### src/rtl/seg_readback.sv
`default_nettype none
// ============================================================================
// Module   : seg_readback
// Purpose  : Recovers the hex byte shown on a two-digit active-low 7-seg word,
//            committing only after STABLE_CYCLES identical valid samples.
// Revision : 1.0
// ============================================================================
module seg_readback #(
  parameter int STABLE_CYCLES = 4
) (
  input  logic        clk,
  input  logic        reset,
  input  logic        in_valid,
  input  logic [13:0] seg,
  output logic [7:0]  value,
  output logic        out_valid,
  output logic        blank,
  output logic        err
);

  localparam logic [3:0]  c_stable     = 4'(STABLE_CYCLES);
  localparam logic [13:0] c_blank_word = 14'h3FFF;

  logic [13:0] r_cand;
  logic [3:0]  r_cnt;
  logic [7:0]  r_value;
  logic        r_out_valid;
  logic        r_blank;
  logic        r_err;

  logic        w_match;
  logic        w_commit;
  logic [3:0]  w_cnt_next;
  logic        w_hi_ok;
  logic        w_lo_ok;
  logic [3:0]  w_hi_nib;
  logic [3:0]  w_lo_nib;

  // Returns {legal, nibble}; blank and illegal codes both report legal=0.
  function automatic logic [4:0] f_decode(input logic [6:0] code);
    case (code)
      7'h40:   return {1'b1, 4'h0};
      7'h79:   return {1'b1, 4'h1};
      7'h24:   return {1'b1, 4'h2};
      7'h30:   return {1'b1, 4'h3};
      7'h19:   return {1'b1, 4'h4};
      7'h12:   return {1'b1, 4'h5};
      7'h02:   return {1'b1, 4'h6};
      7'h78:   return {1'b1, 4'h7};
      7'h00:   return {1'b1, 4'h8};
      7'h10:   return {1'b1, 4'h9};
      7'h08:   return {1'b1, 4'hA};
      7'h03:   return {1'b1, 4'hB};
      7'h46:   return {1'b1, 4'hC};
      7'h21:   return {1'b1, 4'hD};
      7'h06:   return {1'b1, 4'hE};
      7'h0E:   return {1'b1, 4'hF};
      default: return 5'h00;
    endcase
  endfunction

  always_comb begin
    {w_hi_ok, w_hi_nib} = f_decode(seg[13:7]);
    {w_lo_ok, w_lo_nib} = f_decode(seg[6:0]);
  end

  // A restarted run counts as starting from zero, so with a threshold of one
  // every changed word commits even though the old count was already one.
  always_comb begin
    w_match    = (r_cnt != 4'd0) && (seg == r_cand);
    w_cnt_next = 4'd1;
    if (w_match) begin
      w_cnt_next = (r_cnt >= c_stable) ? c_stable : r_cnt + 4'd1;
    end
    w_commit = in_valid && (w_cnt_next == c_stable) &&
               (!w_match || (r_cnt < c_stable));
  end

  always_ff @(posedge clk or posedge reset) begin
    if (reset) begin
      r_cand      <= c_blank_word;
      r_cnt       <= 4'd0;
      r_value     <= 8'h00;
      r_out_valid <= 1'b0;
      r_blank     <= 1'b1;
      r_err       <= 1'b0;
    end else begin
      r_out_valid <= w_commit;
      if (in_valid) begin
        r_cand <= seg;
        r_cnt  <= w_cnt_next;
      end
      if (w_commit) begin
        if (w_hi_ok && w_lo_ok) begin
          r_value <= {w_hi_nib, w_lo_nib};
          r_blank <= 1'b0;
          r_err   <= 1'b0;
        end else if (seg == c_blank_word) begin
          r_blank <= 1'b1;
          r_err   <= 1'b0;
        end else begin
          r_blank <= 1'b0;
          r_err   <= 1'b1;
        end
      end
    end
  end

  assign value     = r_value;
  assign out_valid = r_out_valid;
  assign blank     = r_blank;
  assign err       = r_err;

endmodule
`default_nettype wire

### config.mk
export PLATFORM = asap7
export DESIGN_NAME = seg_readback
export DESIGN_NICKNAME = d
export VERILOG_FILES = /design/src/rtl/seg_readback.sv
export SDC_FILE = /design/constraint.sdc
export NUM_CORES = 1
export LEC_CHECK = 0
export BUFFER_PORTS_ARGS = -buffer_cell BUFx3_ASAP7_75t_R
export CELL_PAD_IN_SITES_DETAIL_PLACEMENT = 1
export CELL_PAD_IN_SITES_GLOBAL_PLACEMENT = 1
export CORE_ASPECT_RATIO = 0.7
export CORE_MARGIN = 1
export CORE_UTILIZATION = 35
export CORNER = BC
export DETAILED_ROUTE_END_ITERATION = 10
export HOLD_SLACK_MARGIN = 8.0
export PLACE_DENSITY_LB_ADDON = 0.25
export SLEW_MARGIN = 20
export SYNTH_ARGS = -nofsm -noshare
export SYNTH_HDL_FRONTEND = slang
export SYNTH_SLANG_ARGS = --single-unit
### constraint.sdc
# times in ps, capacitances in fF
create_clock -name clk -period 390 [get_ports clk]
set_input_delay 19.5 -clock clk [delete_from_list [all_inputs] [get_ports clk]]
set_output_delay 19.5 -clock clk [all_outputs]
set_load 5 [all_outputs]
After elaboration in Yosys (flattened, before gate mapping) --
Index checks and enable logic that the tools add are counted. Widths: inputs -> output; s select.
Cells by class: $add $sub $neg 1, $mul 0, divide/modulo/power cells 0, order comparisons 2, equal/unequal tests 33, shift-type cells 0, mux-type cells 8, bitwise operators 0, reduce and logical (&&, ||, !) cells 10
Operator list (number):
- $pmux 5 s16 | 2
- $eq 7x7->1 const B | 8
- $eq 7x5->1 const B | 6
- $eq 7x6->1 const B | 6
- $eq 7x2->1 const B | 4
- $eq 7x4->1 const B | 4
- $eq 14x14->1 | 1
- $eq 14x14->1 const B | 1
- $eq 7x3->1 const B | 2
- $logic_not 7->1 | 2
- $mux 4 | 2
- $add 4x1->4 const B | 1
- $eq 4x3->1 const B | 1
- $ge 4x3->1 const B | 1
- $logic_and 1x1->1 | 4
- $lt 4x3->1 const B | 1
- $mux 1 | 4
- $reduce_bool 4->1 | 1
- $reduce_and 2->1 | 1
- $logic_not 1->1 | 1
- $logic_or 1x1->1 | 1
Storage, ports and cells: register bits 29, bits in latches 0, RAM bits 0, memory bits (read-only) 0, bits of input ports 17, output and inout port bits 11, memories 0

Longest topological paths before layout --
Gate-level depths: netlist of the first run.
depth after elaboration 7, depth in mapped cells 9

Worst setup path after synthesis of the first run --
OpenSTA, ideal clock, no wires.
kind reg2reg, start reg r_cand[2], end reg r_value[1] (netlist: value[1]), arrival 230.0 ps, required time 384.7 ps, path slack 154.7 ps, stages on the path, launching flop included 9, buffers on the path 1, period minus slack after synthesis 235.3 ps, cell sequence DFFASRHQNx1 > XNOR2x2 > OR4x1 > OR4x1 > OR4x1 > AO221x1 > BUFx6f > OR5x1 > OA21x2
Between the ends: longest elaborated chain between the ends 7, elaborated cells on any way between the ends 9, classes of those cells eq/ne: 2; mux: 1; reduce/logical: 6
Ends and longest elaborated chain:
- start: declaration | line 24 | logic [13:0] r_cand;
- start signal: assignment | line 81 | r_cand <= c_blank_word;
- start signal: assignment | line 90 | r_cand <= seg;
- $eq 14x14->1 * | line 70 | w_match = (r_cnt != 4'd0) && (seg == r_cand);
- $logic_and 1x1->1 * | line 70
- $mux 4 | line 72 | if (w_match) begin
- $eq 4x3->1 | line 75 | w_commit = in_valid && (w_cnt_next == c_stable) &&
- $logic_and 1x1->1 | line 75
- $logic_and 1x1->1 * | line 75
- $reduce_and 2->1 (no source line) *
- end signal: assignment | line 95 | r_value <= {w_hi_nib, w_lo_nib};
- end: declaration | line 26 | logic [7:0] r_value;
Mark *: on every way between the ends. The rest lies on a longest branch, timed or not. A chain may end at the register's enable or synchronous reset.

Final worst setup path of the first run --
start reg r_cand[2], end reg r_value[2] (netlist: value[2])
Same word-level chain as after synthesis.

==> flow_metrics.tcl, run 1 <==
set metrics [dict create \
    status "complete, no violations" \
    final-hold-violation-count 0 \
    remaining_drc_errors 0 \
    clock_skew_ps 2.798 \
    dp_cells 345 \
    io_pins 28 \
    drive_gt1_frac 0.3301 \
    p_int_uw 139.8 \
    rsz0062_at_grt "false" \
    rows 29 \
    yosysTopAreaCellShare 0.3326 \
    required_ps 419 \
    cts_setup_buffers 0 \
    synthArstFlopShare 1.000 \
    min_period_ps 257.4 \
    cp_max_fo 9 \
    final_common_cell "INVx1" \
    fin_nets 325 \
    arrival_ps 287 \
    cts_tree "done" \
    drv_slew 0 \
    cp-end-kind "flop" \
    power_density_mw_per_mm2 5699 \
    final-seq-area_um2 10.61 \
    final_cell_area_um2 36.99 \
    grt_overflow 0 \
    multi_input_area_um2 18.08 \
    fp.dieW_um 13.41 \
    num_vias 2450 \
    tns_ps 0 \
    synth_xor_area_frac 0.08177 \
    fillers 583 \
    worstSetupStartpoint "r_cand[2]" \
    p_sw_frac 0.3369 \
    place_hpwl_um 510.2 \
    cp-endpoint "value[2]" \
    drtPass1Iterations 4 \
    reg2reg_depth 7 \
    yosys_warnings 1 \
    antenna_cells 0 \
    synth.distinct_cells 34 \
    post-place-ws_ps 130.1 \
    cts_hold_buf 16 \
    area_growth_pct 15.90 \
    m3WireLength_um 312 \
    clk_pin_slew_ps 21 \
    grt_pass1_vias 2275 \
    leakagePower_nw 21.86 \
    drt-vias-per-instance 6.731 \
    fin_hold_ws_ps 9.262 \
    final_antenna_net_count 0 \
    synthFlopType "DFFASRHQNx1" \
    ctsResizeCount 0 \
    synth-seq-cells 28 \
    place_congestion 0.5693 \
    yosysTopAreaCell "DFFASRHQNx1" \
    fin_util 0.4166 \
    grtUsagem3 0.1151 \
    grt_usage 0.06269 \
    synthSimpleGateAreaFrac 0.3170 \
    p_comb_frac 0.319 \
    synth_comb_area_leader "simple AND/OR/NAND/NOR gates" \
    clockPowerShare 0.239 \
    core_um2 88.79 \
    grtUsagem2 0.1585 \
    grt_max_degree 31 \
    slew_headroom 0.3265 \
    crit_type "reg2reg" \
    wl_per_cell_um 1.868 \
    use_m4 0.01942 \
    dieArea_um2 134.0 \
    seqPwrFrac 0.442 \
    cts_buffer_depth 2 \
    r2r_slack_ps 133 \
    period_share 0.6600 \
    holdPathStages 4 \
    r2r_start "r_cand[2]" \
    worstHoldStart "in_valid" \
    synth.avg_cell_area_um2 0.1272 \
    dpl-instance-area_um2 35.52 \
    netSwitchingPower_uw 71.02 \
    synth-seq-area-share 0.3326 \
    stdcell_count 364 \
    clk-insertion-delay-late_ps 41 \
    p_total_uw 210.8 \
    grt_pass1_wl_um 1084 \
    drtIter0Drc 90 \
    maxCapViolations 0 \
    yosys-top-cells-area "DFFASRHQNx1 (33%), OA21x2 (7.0%), OR4x1 (6.4%)" \
    clock-sinks 28 \
    worst_hold_path_type "in2reg" \
    syn_inst 251 \
    cp-start-kind "flop" \
    syn-cell-area_um2 31.92 \
    dr_wl_m4_um 41 \
    tightestPinTransition_ps 215.5 \
    portBuffers 27 \
    vdd_drop_max_uv 1815 \
    worst_slack_ps 132.6 \
    cts-root-buf "BUFx4" \
    setup_viol 0 \
    start_util 0.3594 \
    r2r-end "value[2]" \
    synth_compound_area_frac 0.1677 \
    most-common-layout-cells "INVx1 (32), DFFASRHQNx1 (28), TIEHIx1 (28), BUFx3 (28)" \
    max_freq_mhz 3885 \
    synthAdderAreaFrac 0 \
    wl_m2_um 309 \
    top_usage_layer "M2" \
    htreeDepth 1 \
    fp.dieH_um 9.989 \
    cts_made_buffers 3 \
    routed_wl_um 680 \
]
worst min path at each step:
stage / end / slack [ps]
floorplan: r_cnt[2] / 15
global placement: r_cnt[2] / 31
detailed placement: r_cnt[2] / 32
CTS: r_cnt[2] / 8
global route: r_cnt[2] / 9
finish: r_cnt[2] / 9
final cells by class:
type	count	share of cell area
repair buffers	44	0.09775
clock buffers	3	0.008277
inverters	33	0.03942
multi-input cells	170	0.4888
flip-flops and latches	28	0.2870
tie cells	28	0.03311
well taps	58	0.04572
synth_stat cells, drive strengths merged (2+ instances only):
master and instances:
AND4 11, AND5 3, OR2 8, OR3 19
OAI21 2, AOI22 2, AO21 11, NOR2 3
XNOR2 15, AND3 4, BUF 19, OR4 20
OA21 22, AOI21 6, NAND2 22, OR5 9
DFFASRHQN 28, AND2 5, INV 33
layer usage:
layer,vias up,part of all wire
M7,-,0
M6,0,0
M5,0,0.025
M4,17,0.060
M3,106,0.46
M2,1368,0.45
M1,959,-
registers in the layout (all words and copies together), names as in the netlist:
register	cells
value	8
err	1
r_cnt	3
out_valid	1
r_cand	14
blank	1
power groups by stage:
stage	logic, mW	clock network [mW]	registers [mW]
2_1_floorplan	0.0558	0	0.0953
3_3_place_gp	0.0632	0	0.0956
3_5_place_dp	0.0636	0	0.0958
4_1_cts	0.0673	0.0518	0.0932
5_1_grt	0.0703	0.0542	0.0934
6_report	0.0673	0.0504	0.0931
critical path: stages, from the launching register on:
cell         delay, ps
DFFASRHQNx1         48
XNOR2x2             28
OR4x1               26
OR4x1               26
OR4x1               28
AO221x1             43
INVx1               25
OA21x2              21
kinds of logic (layout without fill, tap and decap cells):
logic type             after synthesis  after routing
buffers and inverters               52             80
flip-flops                          28             28
other                                1             28
AND/OR/NAND/NOR                    105            105
AO/OA/AOI/OAI                       49             49
XOR/XNOR                            16             16
No activity file was read; power rests on OpenSTA's default activity.
==> run 2: changes to the inputs <==
Clock period 390 ps to 250 ps, I/O delays scaled along.
==> run 2 against run 1 <==
Combinational power is 68% higher. Sequential share of layout area shrank 1.4 points. Clock power rose by 95%. Register-to-register slack got worse by 130 ps. Power is 69% higher. Largest power group unchanged.
==> flow_metrics.tcl, run 2 (synthesis results as in run 1) <==
set metrics [dict create \
    path_common_cell "OR4x1" \
    cts_made_buffers 3 \
    grt_overflow 0 \
    crit_type "reg2reg" \
    clk-insertion-delay-late_ps 42 \
    fp.dieH_um 9.989 \
    arrival_ps 273 \
    multi_input_area_um2 18.08 \
    routed_wl_um 700 \
    fp.dieW_um 13.41 \
    power_density_mw_per_mm2 9143 \
    critPathSlowestCell "DFFASRHQNx1" \
    fin_hold_ws_ps 11.19 \
    grt_usage 0.06508 \
    cp-end-kind "flop" \
    remaining_drc_errors 0 \
    stdcell_count 387 \
    ctsResizeCount 0 \
    clock_skew_ps 3.618 \
    setup_viol 0 \
    place_hpwl_um 503.7 \
    crit_chain "XNOR2x2 > OR4x1 > OR4x1 > OR4x1 > AO221x1 > INVx1 > OA21x2" \
    portBuffers 27 \
    drv_slew 0 \
    leakagePower_nw 23.35 \
    antenna_cells 0 \
    clk_pin_slew_ps 23 \
    dp_cells 350 \
    rows 29 \
    reg2reg_depth 7 \
    required_ps 279 \
    holdPathStages 4 \
    worst_hold_path_type "in2reg" \
    clock-sinks 28 \
    period_share 0.9763 \
    htreeDepth 1 \
    cts_setup_buffers 0 \
    min_period_ps 244.1 \
    max_freq_mhz 4097 \
    num_vias 2582 \
    fin_nets 347 \
    slew_headroom 0.7942 \
    tightestPinTransition_ps 65.86 \
    cts_tree "done" \
    maxCapViolations 0 \
    largest_reg_flops 14 \
    cts_hold_buf 32 \
    fillers 610 \
    vdd_drop_max_uv 3033 \
    most-common-layout-cells "BUFx2 (33), INVx1 (32), BUFx3 (32), DFFASRHQNx1 (28), TIEHIx1 (28)" \
    drtPass1Iterations 2 \
    regMostFlops "r_cand" \
    status "complete, no violations" \
    cts-root-buf "BUFx4" \
    dieArea_um2 134.0 \
    core_um2 88.79 \
    final_antenna_net_count 0 \
    final-seq-area_um2 10.61 \
    cp_max_fo 6 \
    grt_max_degree 30 \
    cts_buffer_depth 2 \
    drive_gt1_frac 0.3769 \
    tns_ps 0 \
    drt-vias-per-instance 6.672 \
    drtIter0Drc 39 \
    start_util 0.3594 \
    cp-start-kind "flop" \
    final-hold-violation-count 0 \
    timing.critical_path.slowest_cell_delay_ps 49 \
    io_pins 28 \
    grt_pass1_vias 2371 \
    grt_pass1_wl_um 1140 \
    rsz0062_at_grt "false" \
    place_congestion 0.5624 \
    area_growth_pct 21.88 \
    wl_per_cell_um 1.809 \
    final_common_cell "BUFx2" \
]
## run 2: worst paths after layout
kind	from	end	slack, ps
setup / recovery	r_cand[13]	value[1]	6
hold / removal	in_valid	r_cnt[0]	11
setup reg to reg	r_cand[13]	value[1]	6
hold reg to reg	value[0]	value[0]	40
max in group asynchronous	reset	r_cand[0]	193
min in group asynchronous	reset	value[5]	20
## run 2: report_power, final
group	internal, mW	leakage (nW)	switching (mW)	total, mW
logic	0.0562	19.7	0.0563	0.113
clock network	0.0471	0.381	0.0511	0.0981
registers	0.138	3.32	0.00715	0.145
total	0.241	23.3	0.114	0.356
## run 2: cell type report
| cell class | instances | share of cell area |
|---|---|---|
| flip-flops and latches | 28 | 0.2729 |
| repair buffers | 66 | 0.1376 |
| inverters | 33 | 0.03748 |
| clock buffers | 4 | 0.01237 |
| well taps | 58 | 0.04348 |
| tie cells | 28 | 0.03148 |
| multi-input cells | 170 | 0.4648 |
## run 2: metal layers
metal	track usage	wire, um
M7	0	0
M6	0	0
M5	0.01216	16
M4	0.01733	38
M3	0.1240	327
M2	0.1625	316
## run 2: stage by stage
step | power, mW | worst slack (ps) | area (um2) | utilization
2_1_floorplan | 0.2356 | 14.73 | 33.10 | -
3_3_place_gp | 0.2495 | 12.78 | 36.01 | 0.4056
3_5_place_dp | 0.2501 | 10.49 | 36.01 | 0.4056
4_1_cts | 0.3575 | 5.683 | 38.83 | 0.4373
5_1_grt | 0.3664 | 0.7635 | 38.90 | 0.4381
6_report | 0.3556 | 5.925 | 38.90 | 0.4381
## run 2: critical path, delay by kind of cell (launching register included)
family	cells	cell delay (ps)
AO/OA/AOI/OAI	2	52
XOR/XNOR	1	28
buffers and inverters	1	19
flip-flops	1	49
AND/OR/NAND/NOR	3	81
==> run 3: changes to the inputs <==
Settings changed: CAP_MARGIN set to 20.
Clock period 250 ps to 230 ps, I/O delays scaled along.
==> run 3 against run 2 <==
The run now ends with negative setup slack unresolved. Via count fell by 0.97%. Core utilization rose by 0.85 points. Non-clock buffer count rose by 9. First-iteration DRC count rose by 87%. Wire length rose by 0.14%. Critical path depth did not move. Count of clock-buffer cells in the layout fell by 1. Combinational power rose by 12%. Sequential power rose by 8%. Sequential share of layout area fell by 0.52 points. Final area rose by 1.9%. Register-to-register slack got worse by 9.8 ps. Critical endpoint unchanged. Largest power group unchanged.
==> flow_metrics.tcl, run 3 (synthesis results as in run 1) <==
set metrics [dict create \
    fp.dieW_um 13.41 \
    p_int_uw 247.0 \
    area_growth_pct 24.26 \
    final_antenna_net_count 0 \
    cts_tree "done" \
    grt_usage 0.06622 \
    fillers 621 \
    cts_made_buffers 3 \
    drive_gt1_frac 0.3994 \
    holdPathStages 4 \
    clockPowerShare 0.229 \
    multi_input_area_um2 18.20 \
    most-common-layout-cells "BUFx3 (42), BUFx2 (32), INVx1 (31), DFFASRHQNx1 (28), TIEHIx1 (28)" \
    final_common_cell "BUFx3" \
    required_ps 269 \
    violations "negative setup slack" \
    wl_per_cell_um 1.770 \
    arrival_ps 273 \
    rows 29 \
    r2r_slack_ps -4 \
    start_util 0.3594 \
    clock_skew_ps 2.972 \
    p_comb_frac 0.345 \
    portBuffers 27 \
    power_density_mw_per_mm2 9304 \
    drtIter0Drc 73 \
    period_share 1.017 \
    cp-end-kind "flop" \
    cts_buffer_depth 2 \
    cp_max_fo 6 \
    fin_nets 357 \
    grt_max_degree 30 \
    final-seq-area_um2 10.61 \
    place_congestion 0.5625 \
    num_vias 2557 \
    drtPass1Iterations 4 \
    cp-start-kind "flop" \
    drv_slew 0 \
    maxCapViolations 0 \
    antenna_cells 0 \
    max_freq_mhz 4276 \
    grt_overflow 0 \
    cts-root-buf "BUFx4" \
    fin_util 0.4466 \
    reg2reg_depth 7 \
    setup_viol 4 \
    regMostFlops "r_cand" \
    clock-sinks 28 \
    seqPwrFrac 0.426 \
    routed_wl_um 701 \
    vdd_drop_max_uv 3210 \
    fp.dieH_um 9.989 \
    r2r-end "value[1]" \
    leakagePower_nw 24.14 \
    io_pins 28 \
    p_sw_frac 0.3307 \
    netSwitchingPower_uw 122.0 \
    status "finished with violations" \
    clk-insertion-delay-late_ps 42 \
    worst_slack_ps -3.845 \
    crit_type "reg2reg" \
    fin_hold_ws_ps 10.14 \
    worstSetupStartpoint "r_cand[13]" \
    core_um2 88.79 \
    largest_reg_flops 14 \
    grt_pass1_wl_um 1148 \
    final-hold-violation-count 0 \
    r2r_start "r_cand[13]" \
    remaining_drc_errors 0 \
    slew_headroom 0.7157 \
    grt_pass1_vias 2458 \
    drt-vias-per-instance 6.457 \
    min_period_ps 233.8 \
    rsz0062_at_grt "true" \
    htreeDepth 1 \
    tightestPinTransition_ps 90.98 \
    worst_hold_path_type "in2reg" \
    cp-endpoint "value[1]" \
    clk_pin_slew_ps 22 \
    place_hpwl_um 524.3 \
    dieArea_um2 134.0 \
]
-- run 3: power groups by stage --
stage	Sequential (mW)	Combinational, mW	Clock (mW)
after floorplan	0.162	0.0946	0
after global placement	0.161	0.115	0
after detailed placement	0.162	0.116	0
after CTS	0.157	0.128	0.0872
after global routing	0.158	0.134	0.0899
final	0.157	0.127	0.0846
-- run 3: what timing repair did --
action,4_1_cts,5_1_grt
pin swaps,1,1
gates cloned,0,1
endpoints found under the hold margin,46,0
endpoints found under the setup margin,4,7
resized for setup,2,2
hold buffers,32,0
setup buffers,0,0
-- run 3: critical path, cell delays in order (launching register included) --
cell	delay (ps)
DFFASRHQNx1	47
XNOR2x2	28
OR4x1	26
OR4x1	23
OR4x1	28
AO221x2	33
OR5x1	32
OA21x2	14
-- run 3: worst min-delay path by stage --
| stage | start | to | slack [ps] |
|---|---|---|---|
| 3_3_place_gp | in_valid | r_cnt[2] | 22 |
| 5_1_grt | in_valid | r_cnt[0] | 11 |
| 4_1_cts | in_valid | r_cnt[0] | 10 |
| 6_report | seg[11] | r_cand[11] | 10 |
| 3_5_place_dp | in_valid | r_cnt[2] | 23 |
| 2_1_floorplan | in_valid | r_cnt[2] | 7 |
-- run 3: area by class of cell --
class,count,share of cell area
Multi-Input combinational cell,171,0.4588
Sequential cell,28,0.2676
Timing Repair Buffer,75,0.1551
Tap cell,58,0.04265
Inverter,33,0.03713
Tie cell,28,0.03088
Clock buffer,3,0.007721
-- run 3: per-layer routing --
layer  track usage  wire, um  up-vias
M7               0         0        -
M3          0.1289       338       84
M1               -         -     1025
M6               0         0        0
M5         0.01152        14        0
M2          0.1631       309     1435
M4         0.01763        37       13
-- run 3: stage by stage --
stage          TNS [ps]  cell area, um2  instances  power [mW]  setup slack [ps]
2_1_floorplan         0           33.10        278      0.2561            0.4949
3_3_place_gp          0           36.83        360      0.2763            0.1439
3_5_place_dp     -3.068           36.83        360      0.2774            -1.215
4_1_cts          -4.229           39.50        395      0.3720            -2.805
5_1_grt          -30.58           39.66        396      0.3813            -8.567
6_report         -6.340           39.66        396      0.3690            -3.845
